===== src/rtl/shift_issue_stage.sv =====
// -----------------------------------------------------------------------------
// shift_issue_stage
//
// Issue/retire stage sitting in front of the ALU shifters (sll32 / sra32).
// Shift micro-ops from decode are buffered in a 2-entry FIFO; the head entry
// drives the shifter inputs combinationally, and on issue the selected shifter
// result is captured with its destination tag in an output register that is
// handed to writeback over a valid/ready handshake. One op per cycle sustained.
//
// Build option:
//   SHIFT_STAGE_SRA_EN  defined   : OP_SLL and OP_SRA are both legal.
//                       undefined : only OP_SLL is legal; OP_SRA flags
//                                   err_opcode, sra_result is ignored.
//
// Ports:
//   clock, reset_n          clock (rising edge), async active-low reset
//   flush                   synchronous squash of all buffered/held ops
//   in_valid / in_ready     decode handshake (in_ready = FIFO not full)
//   in_opcode, in_a,
//   in_shamt, in_tag        op payload from decode
//   sh_a, sh_amt            head operand / amount to the shifters
//   sll_result, sra_result  combinational shifter outputs
//   out_valid / out_ready   writeback handshake
//   out_result, out_tag     registered result and destination tag
//   err_opcode              sticky flag: a non-shift opcode was accepted
// -----------------------------------------------------------------------------
module shift_issue_stage #(
   parameter int unsigned DATA_W  = 32,
   parameter int unsigned SHAMT_W = 5,
   parameter int unsigned TAG_W   = 5
) (
   input  logic               clock,
   input  logic               reset_n,
   input  logic               flush,
   input  logic               in_valid,
   output logic               in_ready,
   input  logic [4:0]         in_opcode,
   input  logic [DATA_W-1:0]  in_a,
   input  logic [SHAMT_W-1:0] in_shamt,
   input  logic [TAG_W-1:0]   in_tag,
   output logic [DATA_W-1:0]  sh_a,
   output logic [SHAMT_W-1:0] sh_amt,
   input  logic [DATA_W-1:0]  sll_result,
   input  logic [DATA_W-1:0]  sra_result,
   output logic               out_valid,
   input  logic               out_ready,
   output logic [DATA_W-1:0]  out_result,
   output logic [TAG_W-1:0]   out_tag,
   output logic               err_opcode
);

   localparam logic [4:0]  OP_SLL = 5'b00100;
   localparam logic [4:0]  OP_SRA = 5'b00101;
   localparam int unsigned DEPTH  = 2;
   localparam int unsigned CNT_W  = 2;

   // FIFO entry payload; the op bit only exists when SRA is built in.
   typedef struct packed {
`ifdef SHIFT_STAGE_SRA_EN
      logic               op_sra;
`endif
      logic [DATA_W-1:0]  a;
      logic [SHAMT_W-1:0] shamt;
      logic [TAG_W-1:0]   tag;
   } entry_t;

   typedef enum logic {
      S_EMPTY = 1'b0,
      S_FULL  = 1'b1
   } state_t;

   state_t             state_q;
   state_t             state_d;

   entry_t             fifo_q [DEPTH];
   logic               wr_ptr_q;
   logic               rd_ptr_q;
   logic [CNT_W-1:0]   count_q;
   logic               ready_q;

   entry_t             in_entry_c;
   entry_t             head_c;
   logic               legal_c;
   logic               accept_c;
   logic               push_c;
   logic               issue_c;
   logic               nonempty_c;
   logic [DATA_W-1:0]  result_sel_c;

`ifndef SHIFT_STAGE_SRA_EN
   // sra_result has no consumer in the SLL-only build.
   logic               sra_unused;
   assign sra_unused = ^sra_result;
`endif

   // Opcode legality decode.
   always_comb begin
      legal_c = (in_opcode == OP_SLL);
`ifdef SHIFT_STAGE_SRA_EN
      if (in_opcode == OP_SRA) begin
         legal_c = 1'b1;
      end
`endif
   end

   // Ready depends on registered state only; ready_q holds it low until the
   // first edge after reset release.
   assign in_ready   = ready_q && (count_q < CNT_W'(DEPTH));
   assign accept_c   = in_valid && in_ready;
   assign nonempty_c = (count_q != '0);
   assign head_c     = fifo_q[rd_ptr_q];

   // Pack the incoming op into a FIFO entry.
   always_comb begin
      in_entry_c       = '0;
`ifdef SHIFT_STAGE_SRA_EN
      in_entry_c.op_sra = (in_opcode == OP_SRA);
`endif
      in_entry_c.a     = in_a;
      in_entry_c.shamt = in_shamt;
      in_entry_c.tag   = in_tag;
   end

   // Shifter drive straight from FIFO storage; zero when nothing is buffered.
   assign sh_a   = nonempty_c ? head_c.a     : '0;
   assign sh_amt = nonempty_c ? head_c.shamt : '0;

   // Result select between the two shifters.
   always_comb begin
      result_sel_c = sll_result;
`ifdef SHIFT_STAGE_SRA_EN
      if (head_c.op_sra) begin
         result_sel_c = sra_result;
      end
`endif
   end

   // Output-register FSM: state register.
   always_ff @(posedge clock or negedge reset_n) begin
      if (!reset_n) begin
         state_q <= S_EMPTY;
      end else begin
         state_q <= state_d;
      end
   end

   // Output-register FSM: next state. Flush wins over everything.
   always_comb begin
      state_d = state_q;
      if (flush) begin
         state_d = S_EMPTY;
      end else begin
         case (state_q)
            S_EMPTY: begin
               if (issue_c) begin
                  state_d = S_FULL;
               end
            end
            S_FULL: begin
               if (issue_c) begin
                  state_d = S_FULL;
               end else if (out_ready) begin
                  state_d = S_EMPTY;
               end
            end
            default: state_d = S_EMPTY;
         endcase
      end
   end

   // Output-register FSM: control outputs. Issue needs a head entry and a
   // free (or freeing) output register; flush suppresses both push and issue.
   always_comb begin
      issue_c = 1'b0;
      push_c  = 1'b0;
      if (!flush) begin
         issue_c = nonempty_c && ((state_q == S_EMPTY) || out_ready);
         push_c  = accept_c && legal_c;
      end
   end

   assign out_valid = (state_q == S_FULL);

   // FIFO storage, pointers and occupancy.
   always_ff @(posedge clock or negedge reset_n) begin
      if (!reset_n) begin
         for (int i = 0; i < DEPTH; i++) begin
            fifo_q[i] <= '0;
         end
         wr_ptr_q <= 1'b0;
         rd_ptr_q <= 1'b0;
         count_q  <= '0;
         ready_q  <= 1'b0;
      end else begin
         ready_q <= 1'b1;
         if (flush) begin
            wr_ptr_q <= 1'b0;
            rd_ptr_q <= 1'b0;
            count_q  <= '0;
         end else begin
            if (push_c) begin
               fifo_q[wr_ptr_q] <= in_entry_c;
               wr_ptr_q         <= ~wr_ptr_q;
            end
            if (issue_c) begin
               rd_ptr_q <= ~rd_ptr_q;
            end
            count_q <= count_q + CNT_W'(push_c) - CNT_W'(issue_c);
         end
      end
   end

   // Output data register; holds while the FSM is FULL and stalled.
   always_ff @(posedge clock or negedge reset_n) begin
      if (!reset_n) begin
         out_result <= '0;
         out_tag    <= '0;
      end else if (issue_c) begin
         out_result <= result_sel_c;
         out_tag    <= head_c.tag;
      end
   end

   // Sticky illegal-opcode flag; only reset clears it.
   always_ff @(posedge clock or negedge reset_n) begin
      if (!reset_n) begin
         err_opcode <= 1'b0;
      end else if (accept_c && !legal_c) begin
         err_opcode <= 1'b1;
      end
   end

endmodule


===== config.mk =====
export PLATFORM = asap7
export DESIGN_NAME = shift_issue_stage
export DESIGN_NICKNAME = d
export VERILOG_FILES = /design/src/rtl/shift_issue_stage.sv
export SDC_FILE = /design/constraint.sdc
export NUM_CORES = 1
export LEC_CHECK = 0
export ABC_AREA = 1
export BUFFER_PORTS_ARGS = -buffer_cell BUFx4_ASAP7_75t_R
export CORE_MARGIN = 2
export CORE_UTILIZATION = 23
export CORNER = TC
export DETAILED_ROUTE_END_ITERATION = 8
export PLACE_DENSITY = 0.43
export SYNTH_ARGS = -nofsm -noshare
export SYNTH_HDL_FRONTEND = slang
export SYNTH_SLANG_ARGS = --single-unit

===== constraint.sdc =====
# times in ps, capacitances in fF
create_clock -name clock -period 300 [get_ports clock]
set_input_delay 45 -clock clock [delete_from_list [all_inputs] [get_ports clock]]
set_output_delay 45 -clock clock [all_outputs]
set_load 3 [all_outputs]

After elaboration in Yosys (flattened, before gate mapping)
Index checks and enable logic that the tools add are counted.
{"block": "totals", "regBits": 128, "out_inout_bits": 77}
{"block": "classes", "add_sub_neg": 2, "magnitude_cmp": 4, "eq_ne": 1, "n_mux": 20, "bitwise": 6, "reduce_logical": 12}
{"cell": "two-way mux 42 bit", "count": 4}
{"cell": "bitwise mux 84 bit", "count": 1}
{"cell": "demux 42 bit (select 1 bit)", "count": 1}
{"cell": "two-way mux 32 bit", "count": 1}
{"cell": "two-way mux 1 bit", "count": 10}
{"cell": "logical AND 1 bit", "count": 6}
{"cell": "nonzero test 2 bit", "count": 3}
{"cell": "== test 5 x 3 -> 1 bit (second input constant)", "count": 1}
{"cell": "two-way mux 5 bit", "count": 1}
{"cell": ">= comparator 2 bit (second input constant)", "count": 2}
{"cell": "inverter 1 bit", "count": 4}
{"cell": "inverter 1 -> 2 bit", "count": 2}
{"cell": "adder 2 x 1 -> 2 bit", "count": 1}
{"cell": "less-than comparator 2 x 1 -> 1 bit (second input constant)", "count": 1}
{"cell": "less-than comparator 2 bit (second input constant)", "count": 1}
{"cell": "two-way mux 2 bit", "count": 1}
{"cell": "case mux 1 bit (2 select lines)", "count": 1}
{"cell": "AND reduction 2 bit", "count": 1}
{"cell": "subtractor 2 x 1 -> 2 bit", "count": 1}
{"cell": "logical NOT 1 bit", "count": 1}
{"cell": "logical OR 1 bit", "count": 1}

Logic depth before layout (Yosys ltp)
Gate-level depths: netlist of the first run.
{"block": "depth", "word_depth": 8, "depth_mapped": 9}

Worst setup path before layout of the first run
Ideal clock, no wire load.
{"block": "synth_timing", "path_kind": "flip-flop to output port", "start": "register rd_ptr_q", "end": "output port sh_a[0]", "arrival_ps": 223.2, "slack_ps": 31.8, "stages_incl_launch_ff": 6, "path_cell_list": "DFFASRHQNx1 INVx1 BUFx2 BUFx3 BUFx2 AOI21x1"}
{"block": "synth_between", "elab_chain_len": 5}
{"element": "from (decl)", "line": "77", "rtl": "logic rd_ptr_q;"}
{"element": "from (signal assigned)", "line": "206", "rtl": "rd_ptr_q <= ~rd_ptr_q;"}
{"element": "inverter 1 -> 2 bit (implied by the code)", "line": "111", "rtl": "assign head_c = fifo_q[rd_ptr_q];"}
{"element": "two-way mux 42 bit (implied by the code) (3 in a row)", "line": "111"}
{"element": "two-way mux 32 bit", "line": "125", "rtl": "assign sh_a = nonempty_c ? head_c.a : '0;"}
{"element": "to (decl)", "line": "41", "rtl": "output logic [DATA_W-1:0] sh_a,"}
Every way passes these cells. The select of a mux whose other input is x is not followed.

Worst setup path after layout of the first run
{"block": "layout_timing", "start": "register count_q[0]", "end": "output port sh_a[31]"}
{"block": "layout_between", "elab_chain_len": 2}
{"element": "from (decl)", "line": "78", "rtl": "logic [CNT_W-1:0] count_q;"}
{"element": "from (signal assigned)", "line": "208", "rtl": "count_q <= count_q + CNT_W'(push_c) - CNT_W'(issue_c);"}
{"element": "nonzero test 2 bit", "line": "110", "rtl": "assign nonempty_c = (count_q != '0);"}
{"element": "two-way mux 32 bit", "line": "125"}
Every way passes these cells.

==> out/metrics.sh, run 1 <==
TIMING.FINAL.HOLD_VIOLATIONS=0
TRITONCTS.NUM_BUFFERS=17
FAILED_CHECKS='setup timing'
LAYOUT_COMMON_CELLS='141 x AO21x1_ASAP7_75t_R, 129 x TIEHIx1_ASAP7_75t_R, 128 x DFFASRHQNx1_ASAP7_75t_R'
MULTI_INPUT_COMB_AREA_UM2=33.6
SYNTH_CELLS=576
WORST_SLACK_PS=-20.5
DR_WL_M3_UM=1080
POWER.LEAKAGE_nW=121
REGTOREGSTARTPOINT='count_q[1]'
RUN_STATUS='finished, violations left'
POSTSYNTHAREAPERCELL_UM2=0.155
PLACE_HPWL_UM=1670
SYNTH-SEQ-AREA-SHARE_PCT=54.5
DRV_SLEW=0
DETAIL_ROUTE.WIRELENGTH.M2_UM=1150
FLOORPLAN.DIE.HEIGHT_UM=23.7
FIN_CRIT_SH_PCT=107
DIE_W_UM=23.7
CP_DATA_ARRIVAL_TIME_PS=275
CLKTRANSATPATHREGS_PS=15
H-TREE-DEPTH=4
FINAL_PERIOD_MINUS_WORST_SETUP_SLACK_PS=320
TOTALPOWERFINAL_mW=1.99
CLOCK_PATH_BUFFERS=2
VIA_COUNT=6834
NUM_ROWS=72
REPORT.FINAL.SETUP_VIOL=37
CLOCK_SINK_COUNT=128
BUFFER_CELL_DRIVING_THE_CLOCK_TREE_ROOT='BUFx4_ASAP7_75t_R'
DETAIL_ROUTE.VIAS_PER_CELL=5.87
MAX_SLEW_MARGIN_PCT=38.3
DIE_AREA_UM2=561
WL_PER_CELL_UM=2.19
DETAILEDROUTE.FIRSTITERATIONVIOLATIONS=153
CP_MAX_FO=20
GLOBALROUTE.TOTALOVERFLOW=0
SETUP.WORST_PATH.START_CLASS='register'
FINALNETCOUNT=1124
AREA_GROWTH_PCT=49.4
PLACED_CELL_COUNT=990
TOP_SIGNAL_LAYER_USED='M5'
POSTSYNTHREGISTERBITS=128
FILLER_CELL_COUNT=1836
PLACEMENT.IO_BUFFERS=160
AREA_OF_ALL_SEQUENTIAL_STANDARD_CELLS_UM2=48.5
M4_LENGTH_UM=234
GPL.FINAL_WEIGHTED_CONGESTION=0.530
PLACE_WS_PS=19.3
MAXCAPVIOLCOUNT=0
FINAL.SETUP_SKEW_PS=5.05
FIRST_GLOBAL_VIAS=6283
POWER-PER-CELL-AREA_nW_PER_UM2=15000
GRT_SETUP_UNREPAIRED='true'
GRT_START_MAX_NET_PINS=51
TRITONCTS='done'
POST-ROUTE-DRC-COUNT=0
LAYOUT.CELLS.MOST_COMMON='AO21x1_ASAP7_75t_R'
CORE_AREA_UM2=381
STARTPOINT='count_q[0]'
SYNTH.DISTINCT_CELLS=26
DRTPASS1ITERATIONS=3
END_KIND='output pin'
YS_WARN_COUNT=1
TIMING_WORST_SLEW_PIN_VALUE_PS=198
CRIT_TYPE='reg2out'
DESIGN.PORTCOUNT=193
GRT_FIRST_PASS_WIRELENGTH_UM=3760
MAXIMUM_VDD_DROP_uV=4030
GRT.TOTAL_USAGE_PCT=5.42
WORSTSKEWPAIRLATENCY_PS=85
DRT_WL_TOTAL_UM=2550
NUM_ANTENNA_CELLS=0
INITIAL_CORE_UTIL_PCT=23.4
SYNTH.CELL_AREA_UM2=89.1
HOLD_CLASS='in2async'
MAX_FREQ_MHz=3120
FINAL-INSTANCE-COUNT-EXCL-FILL=1165
ANTENNA_VIOL_NETS_FINAL=0
FRACTION_OF_LAYOUT_CELLS_WITH_A_SIZE_SUFFIX_ABOVE_1_PCT=39.0
CRITPATHREQUIREDTIME_PS=255
-- sequential cells by signal, summed over array words and instances, names as in the netlist --
register	cells
wr_ptr_q	1
count_q	2
out_result	32
out_tag	5
out_valid	1
fifo_q	84
err_opcode	1
ready_q	1
rd_ptr_q	1
-- power breakdown --
group | total (mW) | switching [mW] | internal, mW
combinational | 0.841 | 0.406 | 0.435
sequential | 0.628 | 0.0380 | 0.590
clock | 0.522 | 0.228 | 0.295
-- per-layer routing --
layer  vias up  track usage [%]
M7           -                0
M6           0                0
M3         296             9.43
M1        2631                -
M5           0             1.54
M2        3827             13.1
M4          80             2.69
-- metrics by stage --
step / hold slack (ps) / instance area, um2 / TNS [ps] / util, %
floorplan: 23.8 / 94.7 / 0 / -
global placement: 56.1 / 114 / 0 / 29.8
finish: 2.66 / 133 / -626 / 34.9
CTS: 0.0606 / 130 / -902 / 34.0
detailed placement: 57.9 / 114 / 0 / 29.8
global route: 0.262 / 133 / -1296 / 34.9
-- worst max-delay path: stages (launching register included) --
cell	delay, ps
DFFASRHQNx1_ASAP7_75t_R	64
AND2x4_ASAP7_75t_R	31
BUFx12f_ASAP7_75t_R	23
AO21x1_ASAP7_75t_R	27
AOI21x1_ASAP7_75t_R	18
BUFx6f_ASAP7_75t_R	22
-- worst paths after layout --
check / depth (start not counted) / endpoint / slack [ps]
setup / recovery: 5 / sh_a[31] / -20
min in group clock: 3 / fifo_q[82] / 8
hold reg to reg: 1 / err_opcode / 57
setup reg to reg: 10 / fifo_q[11] / 9
max in group asynchronous: 3 / fifo_q[76] / 214
hold / removal: 2 / err_opcode / 3
-- layout make-up --
class / count / share of cell area, %
Clock buffer: 21 / 3.05
Clock inverter: 11 / 0.712
Inverter: 50 / 1.68
Multi-Input combinational cell: 353 / 25.3
Sequential cell: 128 / 36.5
Tap cell: 144 / 3.16
Tie cell: 129 / 4.24
Timing Repair Buffer: 329 / 25.5
-- cell usage after synthesis, drive strengths merged --
library cell	count	area [um2]
AOI21	41	4.78
OAI21	2	0.233
OA211	5	0.583
INV	50	2.19
AND2	2	0.233
NAND2	9	0.846
BUF	44	4.75
XOR2	1	0.160
NOR3	2	0.321
TIEHI	1	0.0437
NOR2	92	8.22
NAND3	3	0.612
OR2	1	0.0875
AND3	34	3.09
AO21	161	14.4
DFFASRHQN	128	48.5
-- what timing repair did --
| action | CTS | global route |
|---|---|---|
| gates cloned | 3 | 2 |
| endpoints found under the setup margin | 38 | 91 |
| setup buffers | 10 | 10 |
| resized for setup | 94 | 16 |
| hold buffers | 94 | 24 |
| hold endpoints to repair | 166 | 35 |
| pin swaps | 1 | 4 |
-- cell families after synthesis --
kind of cell	share of synthesized area, %
buffers and inverters	7.79
DFF	54.5
other	0.0491
AOI/OAI and AO/OA	22.4
and+or+nand+nor	15.1
xor gates and xnor gates	0.180
(Power assumes the default switching activity.)
==> run 2: changes to the inputs <==
ABC_AREA = default   (was 1)
==> out/metrics.sh, run 2 <==
RUN_STATUS='finished, violations left'
FAILED_CHECKS='setup timing'
GRT_SETUP_UNREPAIRED='true'
DETAILEDROUTE.FIRSTITERATIONVIOLATIONS=84
DIE_AREA_UM2=583
PLACE_WS_PS=24.4
GRT_FIRST_PASS_WIRELENGTH_UM=4400
CLOCK_PATH_BUFFERS=2
PLACEMENT.IO_BUFFERS=160
FRACTION_OF_LAYOUT_CELLS_WITH_A_SIZE_SUFFIX_ABOVE_1_PCT=47.0
POST-SYNTH-TOP-AREA-CELL='DFFASRHQNx1_ASAP7_75t_R'
MAX_FFS_PER_REGISTER=84
REPORT.FINAL.SETUP_VIOL=37
POWER-PER-CELL-AREA_nW_PER_UM2=7540
PLACED_CELL_COUNT=1070
GR-MAX-USAGE-LAYER='M2'
HOLD_CLASS='in2reg'
CRIT_TYPE='reg2out'
FINAL_PERIOD_MINUS_WORST_SETUP_SLACK_PS=336
CORE_AREA_UM2=401
GR-USAGE-M2_PCT=14.3
TOTALPOWERFINAL_mW=1.02
POSTSYNTHAREAPERCELL_UM2=0.140
NUM_ANTENNA_CELLS=0
WORSTSKEWPAIRLATENCY_PS=85
LARGEST_REGISTERS='fifo_q x84, out_result x32, out_tag x5'
WL_PER_CELL_UM=2.51
INITIAL_CORE_UTIL_PCT=23.3
NUM_ROWS=74
CP_DATA_ARRIVAL_TIME_PS=291
GRT_USE_M4_PCT=2.43
GLOBALROUTE.TOTALOVERFLOW=0
SETUP.WORST_PATH.START_CLASS='register'
GPL.FINAL_WEIGHTED_CONGESTION=0.517
SYNTH.CELL_AREA_UM2=93.3
CP_MAX_FO=5
AREA_GROWTH_PCT=45.6
TOP_REGISTER='fifo_q'
H-TREE-DEPTH=4
DIE_W_UM=24.1
SYNTH-ASYNC-RESET-RATIO_PCT=100
TRITONCTS='done'
TIMING.FINAL.HOLD_VIOLATIONS=0
NETLIST_TOP_CELLS_COUNT='131 x INVx1_ASAP7_75t_R, 128 x DFFASRHQNx1_ASAP7_75t_R, 48 x BUFx2_ASAP7_75t_R, 48 x OA21x2_ASAP7_75t_R, 45 x AND4x1_ASAP7_75t_R'
SYNTHMOSTINSTANTIATEDCELL='INVx1_ASAP7_75t_R'
POSTSYNTHREGISTERBITS=128
GRTUSAGEM3_PCT=11.7
POWER.LEAKAGE_nW=136
END_KIND='output pin'
LAYOUT.CELLS.MOST_COMMON='INVx1_ASAP7_75t_R'
WORST_SLACK_PS=-36.5
GRT.TOTAL_USAGE_PCT=6.24
SYNTH_AREA_LEADERS='DFFASRHQNx1_ASAP7_75t_R 52%, INVx1_ASAP7_75t_R 6.1%, OA211x2_ASAP7_75t_R 5.4%'
MAX_SLEW_MARGIN_PCT=49.4
FIRST_GLOBAL_VIAS=7097
YS_WARN_COUNT=1
CRITPATHREQUIREDTIME_PS=255
FINAL-INSTANCE-COUNT-EXCL-FILL=1204
POST-ROUTE-DRC-COUNT=0
NETLIST.AREA_LEADER.SHARE_PCT=52.0
FIN_CRIT_SH_PCT=112
FIN_HOLD_WS_PS=10.7
DESIGN.PORTCOUNT=193
FLOORPLAN.DIE.HEIGHT_UM=24.1
PLACE_HPWL_UM=1840
VIA_COUNT=7659
DRV_SLEW=0
BUFFER_CELL_DRIVING_THE_CLOCK_TREE_ROOT='BUFx4_ASAP7_75t_R'
DETAIL_ROUTE.VIAS_PER_CELL=6.36
DOMINANTREGCELLSYNTH='DFFASRHQNx1_ASAP7_75t_R'
TRITONCTS.NUM_BUFFERS=17
FINAL.SETUP_SKEW_PS=4.00
MAXCAPVIOLCOUNT=0
SYNTH-SEQ-AREA-SHARE_PCT=52.0
CLKTRANSATPATHREGS_PS=14
MAX_FREQ_MHz=2970
SETUP_TNS_PS=-1142
TIMING_WORST_SLEW_PIN_VALUE_PS=162
DRTPASS1ITERATIONS=3
FINALNETCOUNT=1161
ANTENNA_VIOL_NETS_FINAL=0
GRT_START_MAX_NET_PINS=86
SYNTH.DISTINCT_CELLS=22
LAYOUT_COMMON_CELLS='130 x INVx1_ASAP7_75t_R, 129 x TIEHIx1_ASAP7_75t_R, 128 x DFFASRHQNx1_ASAP7_75t_R'
MAXIMUM_VDD_DROP_uV=2660
FILLER_CELL_COUNT=2031
DRT_WL_TOTAL_UM=3020
SYNTH_CELLS=666
CLOCK_SINK_COUNT=128
[run 2: changes by cell type in the layout (fill, tap and decap cells not counted), moves of 9 or more]
cell,delta
AND2x2_ASAP7_75t_R,+31
AND3x1_ASAP7_75t_R,-30
AND4x1_ASAP7_75t_R,+45
AO21x1_ASAP7_75t_R,-100
AO21x2_ASAP7_75t_R,+18
AOI21x1_ASAP7_75t_R,-40
BUFx2_ASAP7_75t_R,-39
INVx1_ASAP7_75t_R,+82
NAND2x1_ASAP7_75t_R,+25
NAND2x2_ASAP7_75t_R,+9
NOR2x1_ASAP7_75t_R,-87
OA211x2_ASAP7_75t_R,+38
OA21x2_ASAP7_75t_R,+48
OR4x1_ASAP7_75t_R,+44
[run 2: area by class of cell]
class / instances / area (um2) / area share [%]
tie: 129 / 5.64 / 4.15
sequential: 128 / 48.5 / 35.7
tap: 148 / 4.32 / 3.17
timing repair inverter: 1 / 0.0583 / 0.0429
inverter: 131 / 5.79 / 4.26
clock buffer: 23 / 4.51 / 3.31
multi-input combinational: 349 / 35.1 / 25.8
timing repair buffer: 288 / 31.4 / 23.1
clock inverter: 7 / 0.583 / 0.429
[run 2: logic make-up (layout without fill, tap and decap cells)]
family,Yosys count,count (layout),share of synthesized area [%]
buf+inv,188,450,11.0
compound gates,173,173,19.0
flops,128,128,52.0
other cells,1,129,0.0469
simple gates,176,176,17.9
[run 2: power by group]
part | total [mW] | internal [mW] | switching (mW)
Clock | 0.531 | 0.318 | 0.214
Sequential | 0.343 | 0.330 | 0.0126
Combinational | 0.151 | 0.0788 | 0.0717
Total | 1.02 | 0.727 | 0.298
[run 2: worst paths after layout]
kind / slack [ps] / endpoint / cells past startpoint / from
max: -36 / sh_a[28] / 6 / rd_ptr_q
min: 11 / wr_ptr_q / 4 / flush
max reg2reg: 14 / fifo_q[25] / 6 / count_q[1]
min reg2reg: 59 / fifo_q[77] / 1 / fifo_q[77]
max in group asynchronous: 186 / fifo_q[11] / 5 / reset_n
min in group asynchronous: 22 / out_result[31] / 4 / reset_n
[run 2: per-stage QoR]
stage | area, um2 | utilization (%)
after floorplan | 98.9 | -
after global placement | 118 | 29.4
after detailed placement | 118 | 29.4
after CTS | 135 | 33.7
after global routing | 136 | 33.9
final | 136 | 33.9
[run 2: worst max-delay path, cell delays in order, from the launching register on]
cell	delay [ps]
DFFASRHQNx1_ASAP7_75t_R	67
BUFx6f_ASAP7_75t_R	28
BUFx12f_ASAP7_75t_R	19
BUFx16f_ASAP7_75t_R	21
NAND2x2_ASAP7_75t_R	7
OA211x2_ASAP7_75t_R	38
BUFx6f_ASAP7_75t_R	21
[run 2: repair_timing]
action,4_1_cts,5_1_grt
setup buffers,13,3
resized for setup,104,11
cloned,10,1
setup endpoints to repair,37,54
pin swaps,15,9
endpoints found under the hold margin,112,5
hold buffers,75,5
[run 2: per-layer routing]
metal	wire length, um	part of all wire (%)	vias up
M2	1280	42	4316
M1	-	-	2849
M5	140	4.6	0
M4	228	7.5	110
M7	0	0	-
M6	0	0	0
M3	1370	45	384
==> run 3: changes to the inputs <==
CAP_MARGIN = 5   (was default)
RECOVER_POWER = 50   (was default)
==> out/metrics.sh, run 3 (synthesized netlist as in run 2, its figures left out) <==
RUN_STATUS='finished, violations left'
FAILED_CHECKS='setup timing'
FRACTION_OF_LAYOUT_CELLS_WITH_A_SIZE_SUFFIX_ABOVE_1_PCT=47.0
PLACED_CELL_COUNT=1070
TIMING.FINAL.HOLD_VIOLATIONS=0
WL_PER_CELL_UM=2.51
LAYOUT_COMMON_CELLS='130 x INVx1_ASAP7_75t_R, 129 x TIEHIx1_ASAP7_75t_R, 128 x DFFASRHQNx1_ASAP7_75t_R'
DRTPASS1ITERATIONS=3
LAYOUT.CELLS.MOST_COMMON='INVx1_ASAP7_75t_R'
WORST_SLACK_PS=-37.1
END_KIND='output pin'
CLOCK_PATH_BUFFERS=2
FINAL_PERIOD_MINUS_WORST_SETUP_SLACK_PS=337
FIRST_GLOBAL_VIAS=7097
DESIGN.PORTCOUNT=193
WORST-PATH-BUF-INV=4
GPL.FINAL_WEIGHTED_CONGESTION=0.517
FINAL-INSTANCE-COUNT-EXCL-FILL=1204
AREA_GROWTH_PCT=45.5
DETAIL_ROUTE.VIAS_PER_CELL=6.37
DIE_AREA_UM2=583
GLOBALROUTE.TOTALOVERFLOW=0
GRT.TOTAL_USAGE_PCT=6.24
CP_SLOWEST_CELL='DFFASRHQNx1_ASAP7_75t_R'
DRT_WL_TOTAL_UM=3020
POST-ROUTE-DRC-COUNT=0
POWER-PER-CELL-AREA_nW_PER_UM2=7540
SETUP.WORST_PATH.START_CLASS='register'
CRIT_TYPE='reg2out'
TIMING_WORST_SLEW_PIN_VALUE_PS=163
PATH_CELLS='BUFx6f > BUFx12f > BUFx16f > NAND2x2 > OA211x2 > BUFx6f'
CP_DOMINANT_CELL_BY_COUNT='BUFx6f_ASAP7_75t_R'
CLKTRANSATPATHREGS_PS=14
FINALNETCOUNT=1161
WORSTSKEWPAIRLATENCY_PS=86
CRITPATHREQUIREDTIME_PS=255
PLACE_HPWL_UM=1840
DETAILEDROUTE.FIRSTITERATIONVIOLATIONS=85
CP_DATA_ARRIVAL_TIME_PS=292
MAX_SLEW_MARGIN_PCT=49.0
PLACE_WS_PS=24.4
MAX_FFS_PER_REGISTER=84
FLOORPLAN.DIE.HEIGHT_UM=24.1
NUM_ROWS=74
TOP_REGISTER='fifo_q'
MAX_FREQ_MHz=2970
TIMING.CRITICAL_PATH.MAX_DELAY_FAMILY='buffers and inverters'
DRV_SLEW=0
PLACEMENT.IO_BUFFERS=160
NUM_ANTENNA_CELLS=0
MAXCAPVIOLCOUNT=0
TRITONCTS='done'
GRT_FIRST_PASS_WIRELENGTH_UM=4400
GRT_START_MAX_NET_PINS=86
CLOCK_SINK_COUNT=128
TRITONCTS.NUM_BUFFERS=17
LARGEST_REGISTERS='fifo_q x84, out_result x32, out_tag x5'
VIA_COUNT=7670
DIE_W_UM=24.1
CP_MAX_FO=5
ANTENNA_VIOL_NETS_FINAL=0
FIN_CRIT_SH_PCT=112
INITIAL_CORE_UTIL_PCT=23.3
H-TREE-DEPTH=4
HOLD_CLASS='in2reg'
WORST_PATH_LARGEST_CELL_DELAY_PS=67
BUFFER_CELL_DRIVING_THE_CLOCK_TREE_ROOT='BUFx4_ASAP7_75t_R'
POWER.LEAKAGE_nW=136
FIN_HOLD_WS_PS=10.7
FINAL.SETUP_SKEW_PS=3.99
REPORT.FINAL.SETUP_VIOL=37
MAXIMUM_VDD_DROP_uV=2660
GRT_SETUP_UNREPAIRED='true'
CORE_AREA_UM2=401
FIN_UTIL_PCT=33.8
[run 3: area by class of cell]
class                           count  area [um2]
Sequential cell                   128        48.5
Multi-Input combinational cell    349        35.1
Clock inverter                      7       0.583
Timing Repair Buffer              288        31.2
Inverter                          131        5.79
Tie cell                          129        5.64
Clock buffer                       23        4.51
Fill cell                        2027         266
Timing Repair inverter              1      0.0583
Tap cell                          148        4.32
[run 3: worst reg2reg max path, stage by stage, from the launching register on]
cell	delay [ps]
DFFASRHQNx1_ASAP7_75t_R	66
BUFx2_ASAP7_75t_R	28
BUFx4f_ASAP7_75t_R	21
AND4x1_ASAP7_75t_R	42
AND3x1_ASAP7_75t_R	35
BUFx3_ASAP7_75t_R	42
OA21x2_ASAP7_75t_R	37
[run 3: final timing paths]
kind                                 start        endpoint  slack, ps  cells after the start
worst max register to register  count_q[1]      fifo_q[25]         11                      6
max in group asynchronous          reset_n   out_result[0]        142                      5
min in group asynchronous          reset_n  out_result[31]         29                      4
worst min-delay path                 flush        wr_ptr_q         11                      4
worst max-delay path              rd_ptr_q        sh_a[28]        -37                      6
worst min register to register  fifo_q[77]      fifo_q[77]         59                      1
[run 3: report_power, final]
group	switching (mW)	internal [mW]	total, mW
Clock	0.213	0.318	0.531
Sequential	0.0126	0.330	0.343
Combinational	0.0715	0.0781	0.150
[run 3: repair_timing]
| item | in CTS | in global routing |
|---|---|---|
| pin swaps | 15 | 9 |
| hold endpoints to repair | 112 | 5 |
| hold buffers | 75 | 5 |
| setup buffers | 13 | 3 |
| setup endpoints to repair | 37 | 54 |
| resized for setup | 104 | 11 |
| gates cloned | 10 | 1 |
[run 3: through the flow]
step	area, um2	setup TNS [ps]	power (mW)
after floorplan	98.9	0	0.414
after global placement	118	0	0.480
after detailed placement	118	0	0.480
after CTS	135	-1276	1.04
after global routing	136	-1641	1.07
final	136	-1155	1.02
[run 3: layer usage]
metal / GRT usage [%] / routed length (um) / share of wire [%] / vias to the layer above
M1: - / - / - / 2849
M6: 0 / 0 / 0 / 0
M2: 14.3 / 1280 / 42 / 4331
M7: 0 / 0 / 0 / -
M3: 11.7 / 1370 / 45 / 380
M5: 2.25 / 140 / 4.6 / 0
M4: 2.43 / 231 / 7.7 / 110
